File: src/rtl/load_store_unit_pkg.sv
// Shared types for the load/store unit: operation encoding, FSM states and
// small decode helpers used by the top and the alignment logic.
package lsu_pkg;

  // Low three bits follow the load funct3 encoding; bit 3 marks a store.
  typedef enum logic [3:0] {
    OP_LB  = 4'b0000,
    OP_LH  = 4'b0001,
    OP_LW  = 4'b0010,
    OP_LBU = 4'b0100,
    OP_LHU = 4'b0101,
    OP_SB  = 4'b1000,
    OP_SH  = 4'b1001,
    OP_SW  = 4'b1010
  } lsu_op_t;

  typedef enum logic [2:0] {
    ST_IDLE,
    ST_RD_ISSUE,
    ST_RD_WAIT,
    ST_WR_ISSUE,
    ST_WR_WAIT,
    ST_RESP
  } lsu_state_t;

  function automatic logic is_store(lsu_op_t op);
    return op[3];
  endfunction

  // Size is encoded in op[1:0]: 00 byte, 01 halfword, 10 word.
  function automatic logic is_misaligned(lsu_op_t op, logic [1:0] off);
    case (op[1:0])
      2'b01:   return off[0];
      2'b10:   return off != 2'b00;
      default: return 1'b0;
    endcase
  endfunction

endpackage

File: src/rtl/load_store_unit_if.sv
// Pipeline request/response and data-memory signals of the load/store unit.
// The master modport is the unit itself; slave is the core/memory side.
interface load_store_unit_if
  import lsu_pkg::*;
#(
  parameter int ADDR_W = 32,
  parameter int DATA_W = 32
);

  logic              req_valid;
  logic              req_ready;
  lsu_op_t           req_op;
  logic [ADDR_W-1:0] req_addr;
  logic [DATA_W-1:0] req_wdata;
  logic              resp_valid;
  logic [DATA_W-1:0] resp_rdata;
  logic              resp_err;
  logic              stall;
  logic [ADDR_W-1:0] mem_addr;
  logic [DATA_W-1:0] mem_wdata;
  logic              mem_we;
  logic              mem_re;
  logic [DATA_W-1:0] mem_rdata;
  logic              mem_miss;

  modport master (
    input  req_valid, req_op, req_addr, req_wdata, mem_rdata, mem_miss,
    output req_ready, resp_valid, resp_rdata, resp_err, stall,
           mem_addr, mem_wdata, mem_we, mem_re
  );

  modport slave (
    output req_valid, req_op, req_addr, req_wdata, mem_rdata, mem_miss,
    input  req_ready, resp_valid, resp_rdata, resp_err, stall,
           mem_addr, mem_wdata, mem_we, mem_re
  );

endinterface

File: src/rtl/load_store_unit_align.sv
// Combinational lane logic: extracts/extends sub-word load data and merges
// sub-word store data into a previously read memory word.
module lsu_align
  import lsu_pkg::*;
(
  input  lsu_op_t     op_i,
  input  logic [1:0]  off_i,
  input  logic [31:0] rword_i,
  input  logic [15:0] wdata_i,
  output logic [31:0] load_o,
  output logic [31:0] merge_o
);

  logic [7:0]  byte_sel;
  logic [15:0] half_sel;

  always_comb begin
    byte_sel = rword_i[{off_i, 3'b000} +: 8];
    half_sel = off_i[1] ? rword_i[31:16] : rword_i[15:0];
    load_o   = rword_i;
    merge_o  = rword_i;
    case (op_i)
      OP_LB:   load_o = {{24{byte_sel[7]}}, byte_sel};
      OP_LBU:  load_o = {24'h000000, byte_sel};
      OP_LH:   load_o = {{16{half_sel[15]}}, half_sel};
      OP_LHU:  load_o = {16'h0000, half_sel};
      OP_SB:   merge_o[{off_i, 3'b000} +: 8] = wdata_i[7:0];
      OP_SH: begin
        if (off_i[1]) merge_o[31:16] = wdata_i;
        else          merge_o[15:0]  = wdata_i;
      end
      default: ;
    endcase
  end

endmodule

File: src/rtl/load_store_unit.sv
// Load/store unit: one request at a time, stalls on memory miss, sub-word
// loads are extracted and extended, sub-word stores use read-modify-write.
module load_store_unit
  import lsu_pkg::*;
#(
  parameter int ADDR_W = 32,
  parameter int DATA_W = 32
)
(
  input  logic clk,
  input  logic rstn,
  load_store_unit_if.master bus
);

  lsu_state_t        state_q, state_d;
  lsu_op_t           op_q, op_d;
  logic [1:0]        off_q, off_d;
  logic [15:0]       wdata_q, wdata_d;
  logic              err_q, err_d;
  logic [ADDR_W-1:0] mem_addr_q, mem_addr_d;
  logic [DATA_W-1:0] mem_wdata_q, mem_wdata_d;
  logic [DATA_W-1:0] resp_rdata_q, resp_rdata_d;
  logic              resp_valid_q, resp_valid_d;
  logic              resp_err_q, resp_err_d;
  logic              mem_re_q, mem_re_d;
  logic              mem_we_q, mem_we_d;
  logic [DATA_W-1:0] load_data;
  logic [DATA_W-1:0] merged_data;

  lsu_align u_align (
    .op_i    (op_q),
    .off_i   (off_q),
    .rword_i (bus.mem_rdata),
    .wdata_i (wdata_q),
    .load_o  (load_data),
    .merge_o (merged_data)
  );

  always_comb begin
    state_d      = state_q;
    op_d         = op_q;
    off_d        = off_q;
    wdata_d      = wdata_q;
    err_d        = err_q;
    mem_addr_d   = mem_addr_q;
    mem_wdata_d  = mem_wdata_q;
    resp_rdata_d = '0;
    case (state_q)
      ST_IDLE: begin
        if (bus.req_valid) begin
          op_d       = bus.req_op;
          off_d      = bus.req_addr[1:0];
          wdata_d    = bus.req_wdata[15:0];
          err_d      = is_misaligned(bus.req_op, bus.req_addr[1:0]);
          mem_addr_d = {bus.req_addr[ADDR_W-1:2], 2'b00};
          if (err_d) begin
            state_d = ST_RESP;
          end else if (bus.req_op == OP_SW) begin
            mem_wdata_d = bus.req_wdata;
            state_d     = ST_WR_ISSUE;
          end else begin
            state_d = ST_RD_ISSUE;
          end
        end
      end
      ST_RD_ISSUE: state_d = ST_RD_WAIT;
      ST_RD_WAIT: begin
        if (!bus.mem_miss) begin
          if (is_store(op_q)) begin
            mem_wdata_d = merged_data;
            state_d     = ST_WR_ISSUE;
          end else begin
            resp_rdata_d = load_data;
            state_d      = ST_RESP;
          end
        end
      end
      ST_WR_ISSUE: state_d = ST_WR_WAIT;
      ST_WR_WAIT:  if (!bus.mem_miss) state_d = ST_RESP;
      ST_RESP:     state_d = ST_IDLE;
      default:     state_d = ST_IDLE;
    endcase
    // Strobes and response flags are registered copies of the next state.
    resp_valid_d = (state_d == ST_RESP);
    resp_err_d   = (state_d == ST_RESP) && err_d;
    mem_re_d     = (state_d == ST_RD_ISSUE);
    mem_we_d     = (state_d == ST_WR_ISSUE);
  end

  always_ff @(posedge clk or negedge rstn) begin
    if (!rstn) begin
      state_q      <= ST_IDLE;
      op_q         <= OP_LW;
      off_q        <= '0;
      wdata_q      <= '0;
      err_q        <= 1'b0;
      mem_addr_q   <= '0;
      mem_wdata_q  <= '0;
      resp_rdata_q <= '0;
      resp_valid_q <= 1'b0;
      resp_err_q   <= 1'b0;
      mem_re_q     <= 1'b0;
      mem_we_q     <= 1'b0;
    end else begin
      state_q      <= state_d;
      op_q         <= op_d;
      off_q        <= off_d;
      wdata_q      <= wdata_d;
      err_q        <= err_d;
      mem_addr_q   <= mem_addr_d;
      mem_wdata_q  <= mem_wdata_d;
      resp_rdata_q <= resp_rdata_d;
      resp_valid_q <= resp_valid_d;
      resp_err_q   <= resp_err_d;
      mem_re_q     <= mem_re_d;
      mem_we_q     <= mem_we_d;
    end
  end

  assign bus.req_ready  = (state_q == ST_IDLE);
  assign bus.stall      = (state_q != ST_IDLE) || resp_valid_q;
  assign bus.resp_valid = resp_valid_q;
  assign bus.resp_rdata = resp_rdata_q;
  assign bus.resp_err   = resp_err_q;
  assign bus.mem_addr   = mem_addr_q;
  assign bus.mem_wdata  = mem_wdata_q;
  assign bus.mem_re     = mem_re_q;
  assign bus.mem_we     = mem_we_q;

endmodule

File: src/flat_wrapper.sv
// flat-port wrapper written by rule: the top's interface ports become plain ports
module load_store_unit_flat import lsu_pkg::*;
#(
  parameter int ADDR_W = 32,
  parameter int DATA_W = 32
)
  (clk, rstn, bus_req_valid, bus_req_op, bus_req_addr, bus_req_wdata, bus_mem_rdata, bus_mem_miss, bus_req_ready, bus_resp_valid, bus_resp_rdata, bus_resp_err, bus_stall, bus_mem_addr, bus_mem_wdata, bus_mem_we, bus_mem_re);
  load_store_unit_if #(.ADDR_W(ADDR_W), .DATA_W(DATA_W)) bus_i ();
  input  logic clk;
  input  logic rstn;
  input wire logic [$bits(bus_i.req_valid)-1:0] bus_req_valid;
  input wire logic [$bits(bus_i.req_op)-1:0] bus_req_op;
  input wire logic [$bits(bus_i.req_addr)-1:0] bus_req_addr;
  input wire logic [$bits(bus_i.req_wdata)-1:0] bus_req_wdata;
  input wire logic [$bits(bus_i.mem_rdata)-1:0] bus_mem_rdata;
  input wire logic [$bits(bus_i.mem_miss)-1:0] bus_mem_miss;
  output wire logic [$bits(bus_i.req_ready)-1:0] bus_req_ready;
  output wire logic [$bits(bus_i.resp_valid)-1:0] bus_resp_valid;
  output wire logic [$bits(bus_i.resp_rdata)-1:0] bus_resp_rdata;
  output wire logic [$bits(bus_i.resp_err)-1:0] bus_resp_err;
  output wire logic [$bits(bus_i.stall)-1:0] bus_stall;
  output wire logic [$bits(bus_i.mem_addr)-1:0] bus_mem_addr;
  output wire logic [$bits(bus_i.mem_wdata)-1:0] bus_mem_wdata;
  output wire logic [$bits(bus_i.mem_we)-1:0] bus_mem_we;
  output wire logic [$bits(bus_i.mem_re)-1:0] bus_mem_re;
  assign bus_i.req_valid = bus_req_valid;
  assign bus_i.req_op = bus_req_op;
  assign bus_i.req_addr = bus_req_addr;
  assign bus_i.req_wdata = bus_req_wdata;
  assign bus_i.mem_rdata = bus_mem_rdata;
  assign bus_i.mem_miss = bus_mem_miss;
  assign bus_req_ready = bus_i.req_ready;
  assign bus_resp_valid = bus_i.resp_valid;
  assign bus_resp_rdata = bus_i.resp_rdata;
  assign bus_resp_err = bus_i.resp_err;
  assign bus_stall = bus_i.stall;
  assign bus_mem_addr = bus_i.mem_addr;
  assign bus_mem_wdata = bus_i.mem_wdata;
  assign bus_mem_we = bus_i.mem_we;
  assign bus_mem_re = bus_i.mem_re;
  load_store_unit #(.ADDR_W(ADDR_W), .DATA_W(DATA_W)) u_core (.clk(clk), .rstn(rstn), .bus(bus_i));
endmodule
File: config.mk
export PLATFORM = ihp-sg13g2
export DESIGN_NAME = load_store_unit_flat
export DESIGN_NICKNAME = d
export VERILOG_FILES = /design/src/rtl/load_store_unit_pkg.sv /design/src/rtl/load_store_unit_if.sv /design/src/rtl/load_store_unit_align.sv /design/src/rtl/load_store_unit.sv /design/src/flat_wrapper.sv
export SDC_FILE = /design/constraint.sdc
export NUM_CORES = 1
export LEC_CHECK = 0
export ABC_AREA = 1
export BUFFER_PORTS_ARGS = -buffer_cell sg13g2_buf_2
export CAP_MARGIN = 5
export CORE_UTILIZATION = 51
export DETAILED_ROUTE_END_ITERATION = 8
export MAX_ROUTING_LAYER = Metal4
export PLACE_DENSITY = 0.85
export SYNTH_ARGS = -nofsm -noshare
export SYNTH_HDL_FRONTEND = slang
export SYNTH_SLANG_ARGS = --single-unit
File: constraint.sdc
create_clock -name clk -period 3.8 [get_ports clk]
set_clock_uncertainty 0.15 [all_clocks]
set_input_delay 0 -clock clk [delete_from_list [all_inputs] [get_ports clk]]
set_output_delay 0 -clock clk [all_outputs]
set_load 0.05 [all_outputs]
After elaboration in Yosys (flattened, before gate mapping)
Index checks and enable logic that the tools add are counted.

Bits in writable memories: 0. Memory bits (read-only): 0. Memories kept: 0. Bits of input ports: 104. Latch bits: 0. Register bits: 124. Output and inout port bits: 102. Logic and storage cells: 72.

Order comparisons: 0. Equal/unequal tests: 20. Reductions and logical operators: 9. Div/mod/pow operators: 0. Multipliers: 0. Muxes and demuxes: 27. Shifts and indexed selects: 3. $add $sub $neg: 1. Bitwise logic cells: 0.

Operator list (number): 2-to-1 mux 32 bit (8); case mux 32 bit (2 select lines) (2); case mux 32 bit (4 select lines) (1); 2-to-1 mux 16 bit (3); bitwise mux 32 bit (1); variable shift 8 x 7 -> 32 bit, first input constant (1); indexed part select 32 x 6 -> 8 bit (1); indexed part select 8 x 7 -> 32 bit (1); 2-to-1 mux 3 bit (5); case mux 3 bit (5 select lines) (1); == test 4 bit, second input constant (3); == test 3 x 2 -> 1 bit, second input constant (3); == test 4 x 3 -> 1 bit, second input constant (2); negation 5 -> 7 bit (1); == test 3 x 1 -> 1 bit, second input constant (2); == test 3 bit, second input constant (2); inequality test 2 bit, second input constant (3); AND reduction 6 bit (1); == test 4 x 1 -> 1 bit, second input constant (1); logical NOT 4 bit (1); 2-to-1 mux 1 bit (4); inequality test 2 x 1 -> 1 bit, second input constant (2); nonzero test 2 bit (2); logical NOT 3 bit (1); other kinds (8) (8).

Depth between registers and ports, before layout
Gate-level depths: netlist (run 1).

Depth in word-level cells: 9. Gate-level depth with buffers: 11. Depth with buffers taken out: 9.

Cells and area by module
Synthesis (run 1) repeated with hierarchy kept, for this count alone.

Cell total of the unflattened synthesis: 789. Area, all modules: 12267.0 µm².

Modules (own cells, without submodules): load_store_unit (area an instance 9304.2 µm², times used 1, seq. area each 6074.6 µm², cells each 445); lsu_align (area an instance 2962.8 µm², times used 1, seq. area each 0.0 µm², cells each 344).

Worst setup path before layout (run 1)
OpenSTA, ideal clock, no wires.

Path type: reg-to-reg. Start: register u_core.state_q[0]. End: register u_core.mem_wdata_q[11] (netlist: u_core.bus.mem_wdata[11]). Cell stages (with the launch flop): 10. Buffers on the path: 2. Slack: 2.555 ns. Arrival time: 0.977 ns. Clock period less this slack: 1.245 ns. Library setup time: 0.118 ns. Required time: 3.532 ns. Cell sequence: dfrbpq_1 nor2_2 nand2_2 inv_1 nand2_1 nand2_2 buf_4 buf_4 nand2_1 nand2_1.

Cells in the longest elaborated chain, start to end: 3. Elaborated cells on any way between the ends: 10. Those cells by class: 6 x eq/ne; 1 x mux; 3 x reduce/logical.

Ends and longest elaborated chain: start, declared (RTL line load_store_unit.sv:15) `lsu_state_t state_q, state_d;`; start signal, assigned (RTL line load_store_unit.sv:105) `state_q <= state_d;`; logical NOT 3 bit *; net bus_req_ready (RTL line flat_wrapper.sv:17) `output wire logic [$bits(bus_i.req_ready)-1:0] bus_req_ready;`; inequality test 2 bit (no line), or another cell as far along; AND reduction 6 bit (no line); end signal, assigned (RTL line load_store_unit.sv:111) `mem_wdata_q <= mem_wdata_d;`; end, declared (RTL line load_store_unit.sv:21) `logic [DATA_W-1:0] mem_wdata_q, mem_wdata_d;`.

The timed path passes the listed nets; every way through them passes the cells marked *. A chain may end at the register's enable or synchronous reset.

Worst setup path in the final report (run 1)
Start: register u_core.off_q[0]. End: register u_core.resp_rdata_q[5] (netlist: u_core.bus.resp_rdata[5]).

Cells in the longest elaborated chain, start to end: 5.

Ends and longest elaborated chain: start, declared (RTL line load_store_unit.sv:17) `logic [1:0] off_q, off_d;`; start signal, assigned (RTL line load_store_unit.sv:94) `off_q <= '0;`; start signal, assigned (RTL line load_store_unit.sv:107) `off_q <= off_d;`; indexed part select 32 x 6 -> 8 bit (RTL line load_store_unit_align.sv:18) `byte_sel = rword_i[{off_i, 3'b000} +: 8];`; case mux 32 bit (4 select lines) (RTL line load_store_unit_align.sv:22) `case (op_i)`; 2-to-1 mux 32 bit (RTL line load_store_unit.sv:69) `if (is_store(op_q)) begin`; 2-to-1 mux 32 bit (RTL line load_store_unit.sv:68) `if (!bus.mem_miss) begin`; 2-to-1 mux 32 bit (RTL line load_store_unit.sv:48) `case (state_q)`; net u_core.resp_rdata_d[5] (RTL line load_store_unit.sv:22) `logic [DATA_W-1:0] resp_rdata_q, resp_rdata_d;`; end signal, assigned (RTL line load_store_unit.sv:112) `resp_rdata_q <= resp_rdata_d;`; end, declared (RTL line load_store_unit.sv:22).

The timed path passes the listed nets, and every way through them passes these cells.

==> summary.txt, run 1 <==
Floorplan
  – Std-Cell Core Area: 22300 um^2
  – N_taps: 0
  – Ports: 206
  – Initial Util: 0.526
  – Die Y: 187 um
  – Die area: 34800 um^2
  – Die width: 187 um
  – Rows: 39

Hold path
  – HP Class: primary input to flip-flop

Clock tree
  – Number of setup buffers added after CTS: 0
  – CTS max path bufs: 3
  – Inserted Clock Buffers: 49
  – Clock sink total: 124
  – CTS tree: done
  – Reg clk slew, reported paths: 0.03 ns
  – CTS root buf: buf_8
  – Post-CTS Hold Buffers: 131
  – CTS resizes: 0
  – Worst-skew pair later-pin latency: 0.37 ns
  – CTS H-tree lvls: 5

Detailed routing
  – DR vias/cell: 5.86
  – Final wirelength: 34.1 mm
  – Starting DRT DRC Count: 636
  – Drt drc: 0
  – Via Count: 6803
  – DRT antenna net count: 0
  – Wire length per cell: 29.4 um
  – Drt first pass iters: 5

Timing
  – Max Transition Viols Final: 0
  – Max-slew headroom: 0.865
  – Setup ws final: 1.37 ns
  – Final period util: 0.640
  – Endpoints failing setup: 0
  – Hold Fails Final Rpt: 0
  – Setup_tns: 0 ns
  – RSZ-0062 raised after global routing: no
  – Hold WS: 0.0409 ns
  – Max-fanout violation count: 1
  – F_max: 0.411 GHz
  – Worst Tran Pin Value: 0.339 ns
  – Fin crit period: 2.43 ns

Logic synthesis
  – Register area share after synthesis: 0.518
  – Synth cell count leaders: nand2_1, dfrbpq_1, nand3_1
  – Syn Area/Cell: 15.8 um^2
  – Synth top area share: 0.518
  – Dominant cell type by area after synthesis: dfrbpq_1
  – Commonest register cell after synthesis: dfrbpq_1
  – Syn Std Cell Area: 11700 um^2
  – Most frequent cell after synthesis: nand2_1
  – Cell variety after synth: 29
  – Warnings from Yosys: 1
  – Mapped Cells: 743
  – Top cells by area, synth: dfrbpq_1, nand2_1, mux2_1, nand3_1, a21oi_1
  – Post-synthesis sequential element count: 124

Run status
  – Status: finished, violations left
  – Violated checks: max-fanout violations

Power
  – Leak Pwr: 496 nW
  – Switching share of total power: 0.337
  – Sequential Power Share: 0.387
  – Peak VDD IR: 0.0124 V
  – P_int: 4.57 mW
  – NetSw: 2.32 mW
  – Power Dens Cells: 400 nW/um^2
  – Clock share of power: 0.256
  – Comb pwr share: 0.357

Finish
  – # nets final: 1262
  – Area Overhead vs Synth: 46.8%
  – Share of layout cells above drive strength 1: 0.253
  – Final design area excluding fillers: 17200 um^2
  – Fill cells: 842
  – Ant diodes: 0

Critical path
  – CP max FO: 8
  – Kind of critical path: flip-flop to flip-flop
  – Worst setup EP type: flip-flop
  – CP startpoint kind: flip-flop
  – CP required: 3.90 ns
  – CP arrival: 2.53 ns

Place
  – Final Wtd Congestion: 0.729
  – IO buf count: 203
  – Post-DP HPWL: 22.4 mm
  – Placed inst area: 13500 um^2
  – Place WS: 1.97 ns

Global route
  – Initial antenna violation count: 0
  – GRT overflow: 0
  – Pin count of the biggest net entering global routing: 17
  – Vias in the first global route: 6695
  – First-pass GRT wire length: 50.6 mm
  – All-layer global routing usage: 0.180

Job
  – Max cap viols: 0
[stage by stage]
step | total power [mW] | cells | util
global route | 7.17 | 1160 | 0.772
global placement | 4.84 | 976 | 0.608
finish | 6.89 | 1160 | 0.772
CTS | 6.81 | 1160 | 0.772
floorplan | 4.31 | 744 | -
detailed placement | 4.89 | 976 | 0.608
[layout by cell type (no fill, tap or decap)]
| cell | n |
|---|---|
| a21oi_1 | 44 |
| a21oi_2 | 10 |
| a22oi_1 | 8 |
| and2_1 | 1 |
| buf_1 | 70 |
| buf_16 | 16 |
| buf_2 | 205 |
| buf_8 | 33 |
| dfrbpq_1 | 124 |
| dlygate4sd3_1 | 131 |
| inv_1 | 35 |
| inv_2 | 5 |
| inv_4 | 3 |
| inv_8 | 1 |
| mux2_1 | 36 |
| nand2_1 | 214 |
| nand2_2 | 8 |
| nand2b_1 | 24 |
| nand3_1 | 65 |
| nor2_1 | 54 |
| nor2_2 | 6 |
| nor2b_1 | 28 |
| nor2b_2 | 1 |
| nor3_1 | 7 |
| nor3_2 | 5 |
| o21ai_1 | 22 |
| or2_1 | 1 |
| tielo | 2 |
| xor2_1 | 1 |
[registers in the layout (all words and copies together) (netlist names)]
| signal | cells |
|---|---|
| u_core.bus.mem_addr | 30 |
| u_core.bus.mem_re | 1 |
| u_core.bus.mem_wdata | 32 |
| u_core.bus.mem_we | 1 |
| u_core.bus.resp_err | 1 |
| u_core.bus.resp_rdata | 32 |
| u_core.bus.resp_valid | 1 |
| u_core.err_q | 1 |
| u_core.off_q | 2 |
| u_core.op_q | 4 |
| u_core.state_q | 3 |
| u_core.wdata_q | 16 |
[cells by family (layout without fill, tap and decap cells)]
kind of cell,Yosys count,after routing,share of synthesized area
muxes,36,36,0.0557
DFF,124,124,0.518
buffers and inverters,83,499,0.0687
and+or+nand+nor,414,414,0.285
other,1,2,0.000619
AOI/OAI and AO/OA,84,84,0.0709
xor gates and xnor gates,1,1,0.00124
[layer usage]
layer | GRT usage | wire, um | vias up
Metal5 | - | 0 | -
Metal4 | 0.00837 | 2540 | 0
Metal2 | 0.355 | 18400 | 3121
Metal3 | 0.177 | 13100 | 355
Metal1 | - | - | 3327
[layout make-up]
| type | count | area (um^2) | area share |
|---|---|---|---|
| Tie cell | 2 | 14.5 | 0.000843 |
| Clock buffer | 49 | 1500 | 0.0874 |
| Timing Repair Buffer | 406 | 4510 | 0.262 |
| Inverter | 40 | 256 | 0.0149 |
| Multi-Input combinational cell | 535 | 4830 | 0.281 |
| Clock inverter | 4 | 21.8 | 0.00127 |
| Sequential cell | 124 | 6070 | 0.353 |
[worst paths after layout]
path / startpoint / to / slack [ns] / cells past startpoint
setup / recovery: u_core.off_q[0]$_DFFE_PN0P_ / u_core.bus.resp_rdata[5]$_DFF_PN0_ / 1.37 / 10
hold / removal: bus_req_addr[10] / u_core.bus.mem_addr[10]$_DFFE_PN0P_ / 0.04 / 3
setup reg to reg: u_core.off_q[0]$_DFFE_PN0P_ / u_core.bus.resp_rdata[5]$_DFF_PN0_ / 1.37 / 10
hold reg to reg: u_core.bus.mem_wdata[28]$_DFFE_PN0P_ / u_core.bus.mem_wdata[28]$_DFFE_PN0P_ / 0.14 / 2
max in group asynchronous: rstn / u_core.wdata_q[1]$_DFFE_PN0P_ / 2.33 / 7
min in group asynchronous: rstn / u_core.bus.mem_addr[17]$_DFFE_PN0P_ / 0.12 / 2
[critical path, cell delays in order, from the launching register on]
cell	delay, ns
dfrbpq_1	0.23
inv_2	0.11
nor2_2	0.18
buf_1	0.20
nor2_1	0.09
nor2b_1	0.20
buf_1	0.19
o21ai_1	0.08
dlygate4sd3_1	0.41
a21oi_1	0.08
dlygate4sd3_1	0.39
[power by group through the flow]
stage / Combinational (mW) / Sequential (mW) / Clock [mW]
3_3_place_gp: 2.19 / 2.65 / 0
2_1_floorplan: 1.10 / 3.21 / 0
6_report: 2.46 / 2.67 / 1.76
5_1_grt: 2.63 / 2.70 / 1.84
4_1_cts: 2.40 / 2.65 / 1.76
3_5_place_dp: 2.24 / 2.65 / 0
No activity file was read; power rests on OpenSTA's default activity.
==> run 2: changes to the inputs <==
--- a/config.mk
+++ b/config.mk
@@ -5,13 +5,13 @@
 export SDC_FILE = /design/constraint.sdc
 export NUM_CORES = 1
 export LEC_CHECK = 0
-export ABC_AREA = 1
+export ABC_AREA = 0
 export BUFFER_PORTS_ARGS = -buffer_cell sg13g2_buf_2
 export CAP_MARGIN = 5
 export CORE_UTILIZATION = 51
 export DETAILED_ROUTE_END_ITERATION = 8
 export MAX_ROUTING_LAYER = Metal4
-export PLACE_DENSITY = 0.85
+export PLACE_DENSITY = 0.87
 export SYNTH_ARGS = -nofsm -noshare
 export SYNTH_HDL_FRONTEND = slang
 export SYNTH_SLANG_ARGS = --single-unit
==> constraint.sdc (replaced) <==
create_clock -name clk -period 2.3 [get_ports clk]
set_clock_uncertainty 0.15 [all_clocks]
set_input_delay 0 -clock clk [delete_from_list [all_inputs] [get_ports clk]]
set_output_delay 0 -clock clk [all_outputs]
set_load 0.05 [all_outputs]
==> summary.txt, run 2 <==
Logic synthesis
  – Warnings from Yosys: 1
  – Cell variety after synth: 30
  – Register area share after synthesis: 0.562
  – Synth top area share: 0.562
  – Top cells by area, synth: dfrbpq_1, mux2_1, a22oi_1, a21oi_1, o21ai_1
  – Dominant cell type by area after synthesis: dfrbpq_1
  – Most frequent cell after synthesis: dfrbpq_1
  – Mapped Cells: 556
  – Commonest register cell after synthesis: dfrbpq_1
  – Post-synthesis sequential element count: 124
  – Syn Std Cell Area: 10800 um^2
  – Synth cell count leaders: dfrbpq_1, mux2_1, a21oi_1
  – Syn Area/Cell: 19.5 um^2

Critical path
  – Cell mode on critical path: dlygate4sd3_1
  – Kind of cell adding the most delay to the critical path: buffers and inverters
  – Crit path buf inv count: 4
  – CP arrival: 2.32 ns
  – CP Launch Point: u_core.off_q[0]$_DFFE_PN0P_
  – CP required: 2.40 ns
  – Kind of critical path: flip-flop to flip-flop
  – Worst path cell trace: nor2b_2 > o21ai_1 > buf_4 > buf_1 > nor3_1 > a21oi_1 > dlygate4sd3_1 > nor2_1 > dlygate4sd3_1
  – CP max FO: 8
  – CP startpoint kind: flip-flop
  – Crit path max-delay cell type: dlygate4sd3_1
  – Worst setup EP type: flip-flop
  – CP max stage delay: 0.40 ns
  – R2R Path Start: u_core.off_q[0]$_DFFE_PN0P_

Floorplan
  – Rows: 38
  – N_taps: 0
  – Die Y: 181 um
  – Std-Cell Core Area: 20800 um^2
  – Die area: 32600 um^2
  – Initial Util: 0.520
  – Ports: 206
  – Die width: 181 um

Timing
  – Worst Tran Pin Value: 0.410 ns
  – Setup_tns: 0 ns
  – Max-fanout violation count: 1
  – Setup ws final: 0.0746 ns
  – RSZ-0062 raised after global routing: no
  – Hold WS: 0.0386 ns
  – Fin crit period: 2.23 ns
  – Hold Fails Final Rpt: 0
  – Endpoints failing setup: 0
  – Max-slew headroom: 0.836
  – Final period util: 0.968
  – F_max: 0.449 GHz
  – Max Transition Viols Final: 0

Clock tree
  – Inserted Clock Buffers: 49
  – CTS H-tree lvls: 5
  – CTS root buf: buf_8
  – CTS tree: done
  – Reg clk slew, reported paths: 0.03 ns
  – Worst-skew pair later-pin latency: 0.36 ns
  – CTS max path bufs: 3
  – Clock sink total: 124

Power
  – P_int: 7.58 mW
  – Power Dens Cells: 676 nW/um^2
  – Clock share of power: 0.265
  – Sequential Power Share: 0.401
  – NetSw: 3.55 mW
  – Leak Pwr: 473 nW
  – Comb pwr share: 0.335
  – Peak VDD IR: 0.0160 V
  – Total power: 11.1 mW
  – Switching share of total power: 0.319

Finish
  – Post-layout util: 0.791
  – Share of layout cells above drive strength 1: 0.265
  – # nets final: 1077
  – Most frequent cells in the layout: buf_2, dlygate4sd3_1, dfrbpq_1
  – Area Overhead vs Synth: 52.2%
  – Ant diodes: 0
  – Most common cell after layout, fill and taps aside: buf_2

Global route
  – All-layer global routing usage: 0.192
  – First-pass GRT wire length: 50.6 mm
  – Pin count of the biggest net entering global routing: 17
  – Initial antenna violation count: 0
  – GRT overflow: 0
  – Vias in the first global route: 6241

Detailed routing
  – Final wirelength: 34.8 mm
  – Drt drc: 0
  – Starting DRT DRC Count: 566
  – Drt first pass iters: 5
  – DRT antenna net count: 0
  – DR vias/cell: 6.69
  – Wire length per cell: 35.7 um
  – Via Count: 6526

Run status
  – Violated checks: max-fanout violations
  – Status: finished, violations left

Hold path
  – Hold_sp: bus_req_addr[5]
  – HP Class: primary input to flip-flop

Place
  – Post-DP HPWL: 20.6 mm
  – Place WS: 0.696 ns
  – IO buf count: 203
  – Final Wtd Congestion: 0.789

Job
  – Max cap viols: 0
==> run 2: cell count changes after synthesis, moves of 16 or more <==
cell / previous run / this run
o21ai_1: 22 / 46
nand2_1: 214 / 29
a22oi_1: 8 / 43
a221oi_1: 0 / 16
nor2b_1: 28 / 8
nand3_1: 65 / 2
mux2_1: 36 / 69
nor2_1: 54 / 32
==> run 2: path summary, 6_finish.rpt <==
check	end	slack, ns	cells after the start
max reg2reg	u_core.bus.resp_rdata[1]$_DFF_PN0_	0.07	9
max	u_core.bus.resp_rdata[1]$_DFF_PN0_	0.07	9
min in group asynchronous	u_core.bus.mem_addr[11]$_DFFE_PN0P_	0.09	2
min reg2reg	u_core.bus.mem_wdata[16]$_DFFE_PN0P_	0.15	2
min	u_core.bus.mem_addr[5]$_DFFE_PN0P_	0.04	3
max in group asynchronous	u_core.bus.resp_rdata[0]$_DFF_PN0_	1.15	5
==> run 2: layout make-up <==
type / count / area, um^2
clock buffers: 49 / 1500
clock inverters: 4 / 21.8
fillers: 657 / 4350
inverters: 21 / 114
multi-input cells: 356 / 4010
flip-flops and latches: 124 / 6070
tie cells: 2 / 14.5
repair buffers: 419 / 4730
==> run 2: metal layers <==
metal	routed length (um)	GRT usage	up-vias
Metal4	3780	0.0183	0
Metal5	0	-	-
Metal2	17500	0.374	3063
Metal1	-	-	2911
Metal3	13500	0.185	552
==> run 2: power groups by stage <==
stage / sequential (mW) / combinational (mW) / clock [mW]
3_5_place_dp: 4.42 / 3.20 / 0
4_1_cts: 4.41 / 3.52 / 2.89
2_1_floorplan: 5.22 / 1.56 / 0
5_1_grt: 4.51 / 3.90 / 3.05
3_3_place_gp: 4.40 / 3.11 / 0
6_report: 4.46 / 3.72 / 2.94
==> run 2: per-stage QoR <==
step | area, um^2 | cells
floorplan | 10800 | 557
global placement | 12600 | 774
detailed placement | 12600 | 774
CTS | 16400 | 971
global route | 16500 | 975
finish | 16500 | 975
==> run 2: repair_timing <==
| item | CTS | global route |
|---|---|---|
| setup buffers | 0 | 4 |
| resized for setup | 0 | 1 |
| endpoints found under the hold margin | 139 | 0 |
| hold buffers | 144 | 0 |
| endpoints found under the setup margin | 0 | 6 |
==> run 2: worst min-delay path, cell delays in order <==
cell and delay (ns):
dlygate4sd3_1 0.34, buf_2 0.07, mux2_1 0.08
==> run 2: cells by family (layout without fill, tap and decap cells) <==
kind of cell,Yosys count,in the layout,synth area share
and+or+nand+nor,130,130,0.107
other,1,2,0.000671
buffers and inverters,75,493,0.0673
DFF,124,124,0.562
xor gates and xnor gates,1,1,0.00134
AOI/OAI and AO/OA,156,156,0.146
muxes,69,69,0.116
==> run 3: changes to the inputs <==
--- a/config.mk
+++ b/config.mk
@@ -8,10 +8,10 @@
 export ABC_AREA = 0
 export BUFFER_PORTS_ARGS = -buffer_cell sg13g2_buf_2
 export CAP_MARGIN = 5
-export CORE_UTILIZATION = 51
+export CORE_UTILIZATION = 52
 export DETAILED_ROUTE_END_ITERATION = 8
 export MAX_ROUTING_LAYER = Metal4
-export PLACE_DENSITY = 0.87
+export PLACE_DENSITY = 0.88
 export SYNTH_ARGS = -nofsm -noshare
 export SYNTH_HDL_FRONTEND = slang
 export SYNTH_SLANG_ARGS = --single-unit
==> summary.txt, run 3 (same netlist as run 2, synthesis figures left out) <==
Global route
  – GRT overflow: 0
  – First-pass GRT wire length: 49.9 mm
  – Pin count of the biggest net entering global routing: 17
  – Vias in the first global route: 6273
  – Initial antenna violation count: 0
  – All-layer global routing usage: 0.195

Critical path
  – Kind of critical path: flip-flop to flip-flop
  – R2R Path Start: u_core.off_q[1]$_DFFE_PN0P_
  – CP startpoint kind: flip-flop
  – Cell mode on critical path: buf_1
  – Kind of cell adding the most delay to the critical path: buffers and inverters
  – Worst R2R Setup Slack: 0.29 ns
  – Worst r2r dst: u_core.bus.resp_rdata[25]$_DFF_PN0_
  – CP required: 2.39 ns
  – Worst path cell trace: buf_1 > mux2_1 > nor2_1 > or4_1 > buf_1 > a21oi_1 > dlygate4sd3_1
  – CP max FO: 8
  – CP max stage delay: 0.42 ns
  – Worst R2R Path Depth: 7
  – Crit path buf inv count: 3
  – CP arrival: 2.10 ns
  – Worst setup EP type: flip-flop
  – Crit path max-delay cell type: dlygate4sd3_1

Floorplan
  – Die Y: 179 um
  – Rows: 37
  – Die width: 179 um
  – Ports: 206
  – Initial Util: 0.539
  – Std-Cell Core Area: 20100 um^2
  – N_taps: 0
  – Die area: 32100 um^2

Timing
  – Final period util: 0.873
  – Setup ws final: 0.293 ns
  – Endpoints failing setup: 0
  – Max-slew headroom: 0.849
  – RSZ-0062 raised after global routing: no
  – F_max: 0.498 GHz
  – Max Transition Viols Final: 0
  – Setup_tns: 0 ns
  – Hold Fails Final Rpt: 0
  – Max-fanout violation count: 1
  – Worst Tran Pin Value: 0.377 ns
  – Fin crit period: 2.01 ns

Clock tree
  – CTS tree: done
  – Clock sink total: 124
  – CTS root buf: buf_8
  – CTS H-tree lvls: 5
  – Worst-skew pair later-pin latency: 0.37 ns
  – Reg clk slew, reported paths: 0.03 ns
  – Inserted Clock Buffers: 49
  – CTS max path bufs: 3

Detailed routing
  – Drt first pass iters: 5
  – Metal2 wire length: 17.9 mm
  – Final wirelength: 34.3 mm
  – Drt drc: 0
  – Wire length per cell: 36.1 um
  – Via Count: 6363
  – Wire length on Metal4: 3.11 mm
  – Metal3 wire length: 13.3 mm
  – DR vias/cell: 6.69
  – DRT antenna net count: 0
  – Starting DRT DRC Count: 580

Finish
  – # nets final: 1053
  – Share of layout cells above drive strength 1: 0.269
  – Fill cells: 633
  – Most frequent cells in the layout: buf_2, dlygate4sd3_1, dfrbpq_1
  – Most common cell after layout, fill and taps aside: buf_2
  – Area Overhead vs Synth: 49.3%
  – Final design area excluding fillers: 16100 um^2
  – Ant diodes: 0

Hold path
  – Hold_sp: bus_req_addr[31]
  – HP Class: primary input to flip-flop
  – Hold Path Cell Cnt: 3
  – Hold Path End: u_core.bus.mem_addr[31]$_DFFE_PN0P_

Run status
  – Status: finished, violations left
  – Violated checks: max-fanout violations

Place
  – Placed inst area: 12500 um^2
  – Place WS: 0.532 ns
  – Post-DP HPWL: 20.9 mm
  – IO buf count: 203
  – Final Wtd Congestion: 0.757

Job
  – Max cap viols: 0

Power
  – Leak Pwr: 434 nW
  – Power Dens Cells: 680 nW/um^2
  – Peak VDD IR: 0.00893 V
  – Total power: 11.0 mW
[run 3: report_power, final]
part | switching, mW | total (mW) | internal, mW
combinational | 2.22 | 3.62 | 1.40
clock | 0.848 | 2.91 | 2.06
sequential | 0.410 | 4.45 | 4.04
[run 3: timing repair]
item                      4_1_cts  5_1_grt
hold endpoints to repair      150        0
hold buffers                  129        0
setup buffers                   0        0
resized for setup               0        0
[run 3: cell type report]
| type | instances | area [um^2] | share of cell area |
|---|---|---|---|
| clock buffers | 49 | 1500 | 0.0932 |
| clock inverters | 4 | 21.8 | 0.00135 |
| inverters | 21 | 114 | 0.00708 |
| multi-input cells | 356 | 4010 | 0.248 |
| flip-flops and latches | 124 | 6070 | 0.376 |
| tie cells | 2 | 14.5 | 0.000899 |
| repair buffers | 395 | 4410 | 0.273 |
[run 3: worst reg2reg max path: cells and delay by family, from the launching register on]
family / cells / stage delay [ns]
multiplexers: 1 / 0.26
flip-flops: 1 / 0.26
buffers and inverters: 3 / 0.85
AO/OA/AOI/OAI: 1 / 0.14
AND/OR/NAND/NOR: 2 / 0.22
[run 3: through the flow]
| step | hold WS (ns) | utilization | std cells |
|---|---|---|---|
| final | 0.0443 | 0.804 | 951 |
| after global routing | 0.0211 | 0.804 | 951 |
| after CTS | 0.00782 | 0.804 | 951 |
| after detailed placement | 0.0272 | 0.623 | 769 |
| after global placement | 0.0251 | 0.623 | 769 |
| after floorplan | -0.0682 | - | 557 |
[run 3: worst max-delay path by stage]
stage	end	cells past startpoint	startpoint
after detailed placement	u_core.bus.mem_wdata[16]$_DFFE_PN0P_	8	u_core.state_q[1]$_DFF_PN0_
final	u_core.bus.resp_rdata[25]$_DFF_PN0_	7	u_core.off_q[1]$_DFFE_PN0P_
after global placement	u_core.bus.mem_wdata[16]$_DFFE_PN0P_	8	u_core.state_q[1]$_DFF_PN0_
after floorplan	u_core.bus.mem_wdata[14]$_DFFE_PN0P_	9	u_core.state_q[1]$_DFF_PN0_
after CTS	u_core.bus.resp_rdata[24]$_DFF_PN0_	7	u_core.off_q[1]$_DFFE_PN0P_
after global routing	u_core.bus.resp_rdata[31]$_DFF_PN0_	7	u_core.off_q[1]$_DFFE_PN0P_
[run 3: metal layers]
| metal | part of all wire | track usage |
|---|---|---|
| Metal3 | 0.39 | 0.187 |
| Metal5 | 0 | - |
| Metal4 | 0.091 | 0.0192 |
| Metal2 | 0.52 | 0.381 |
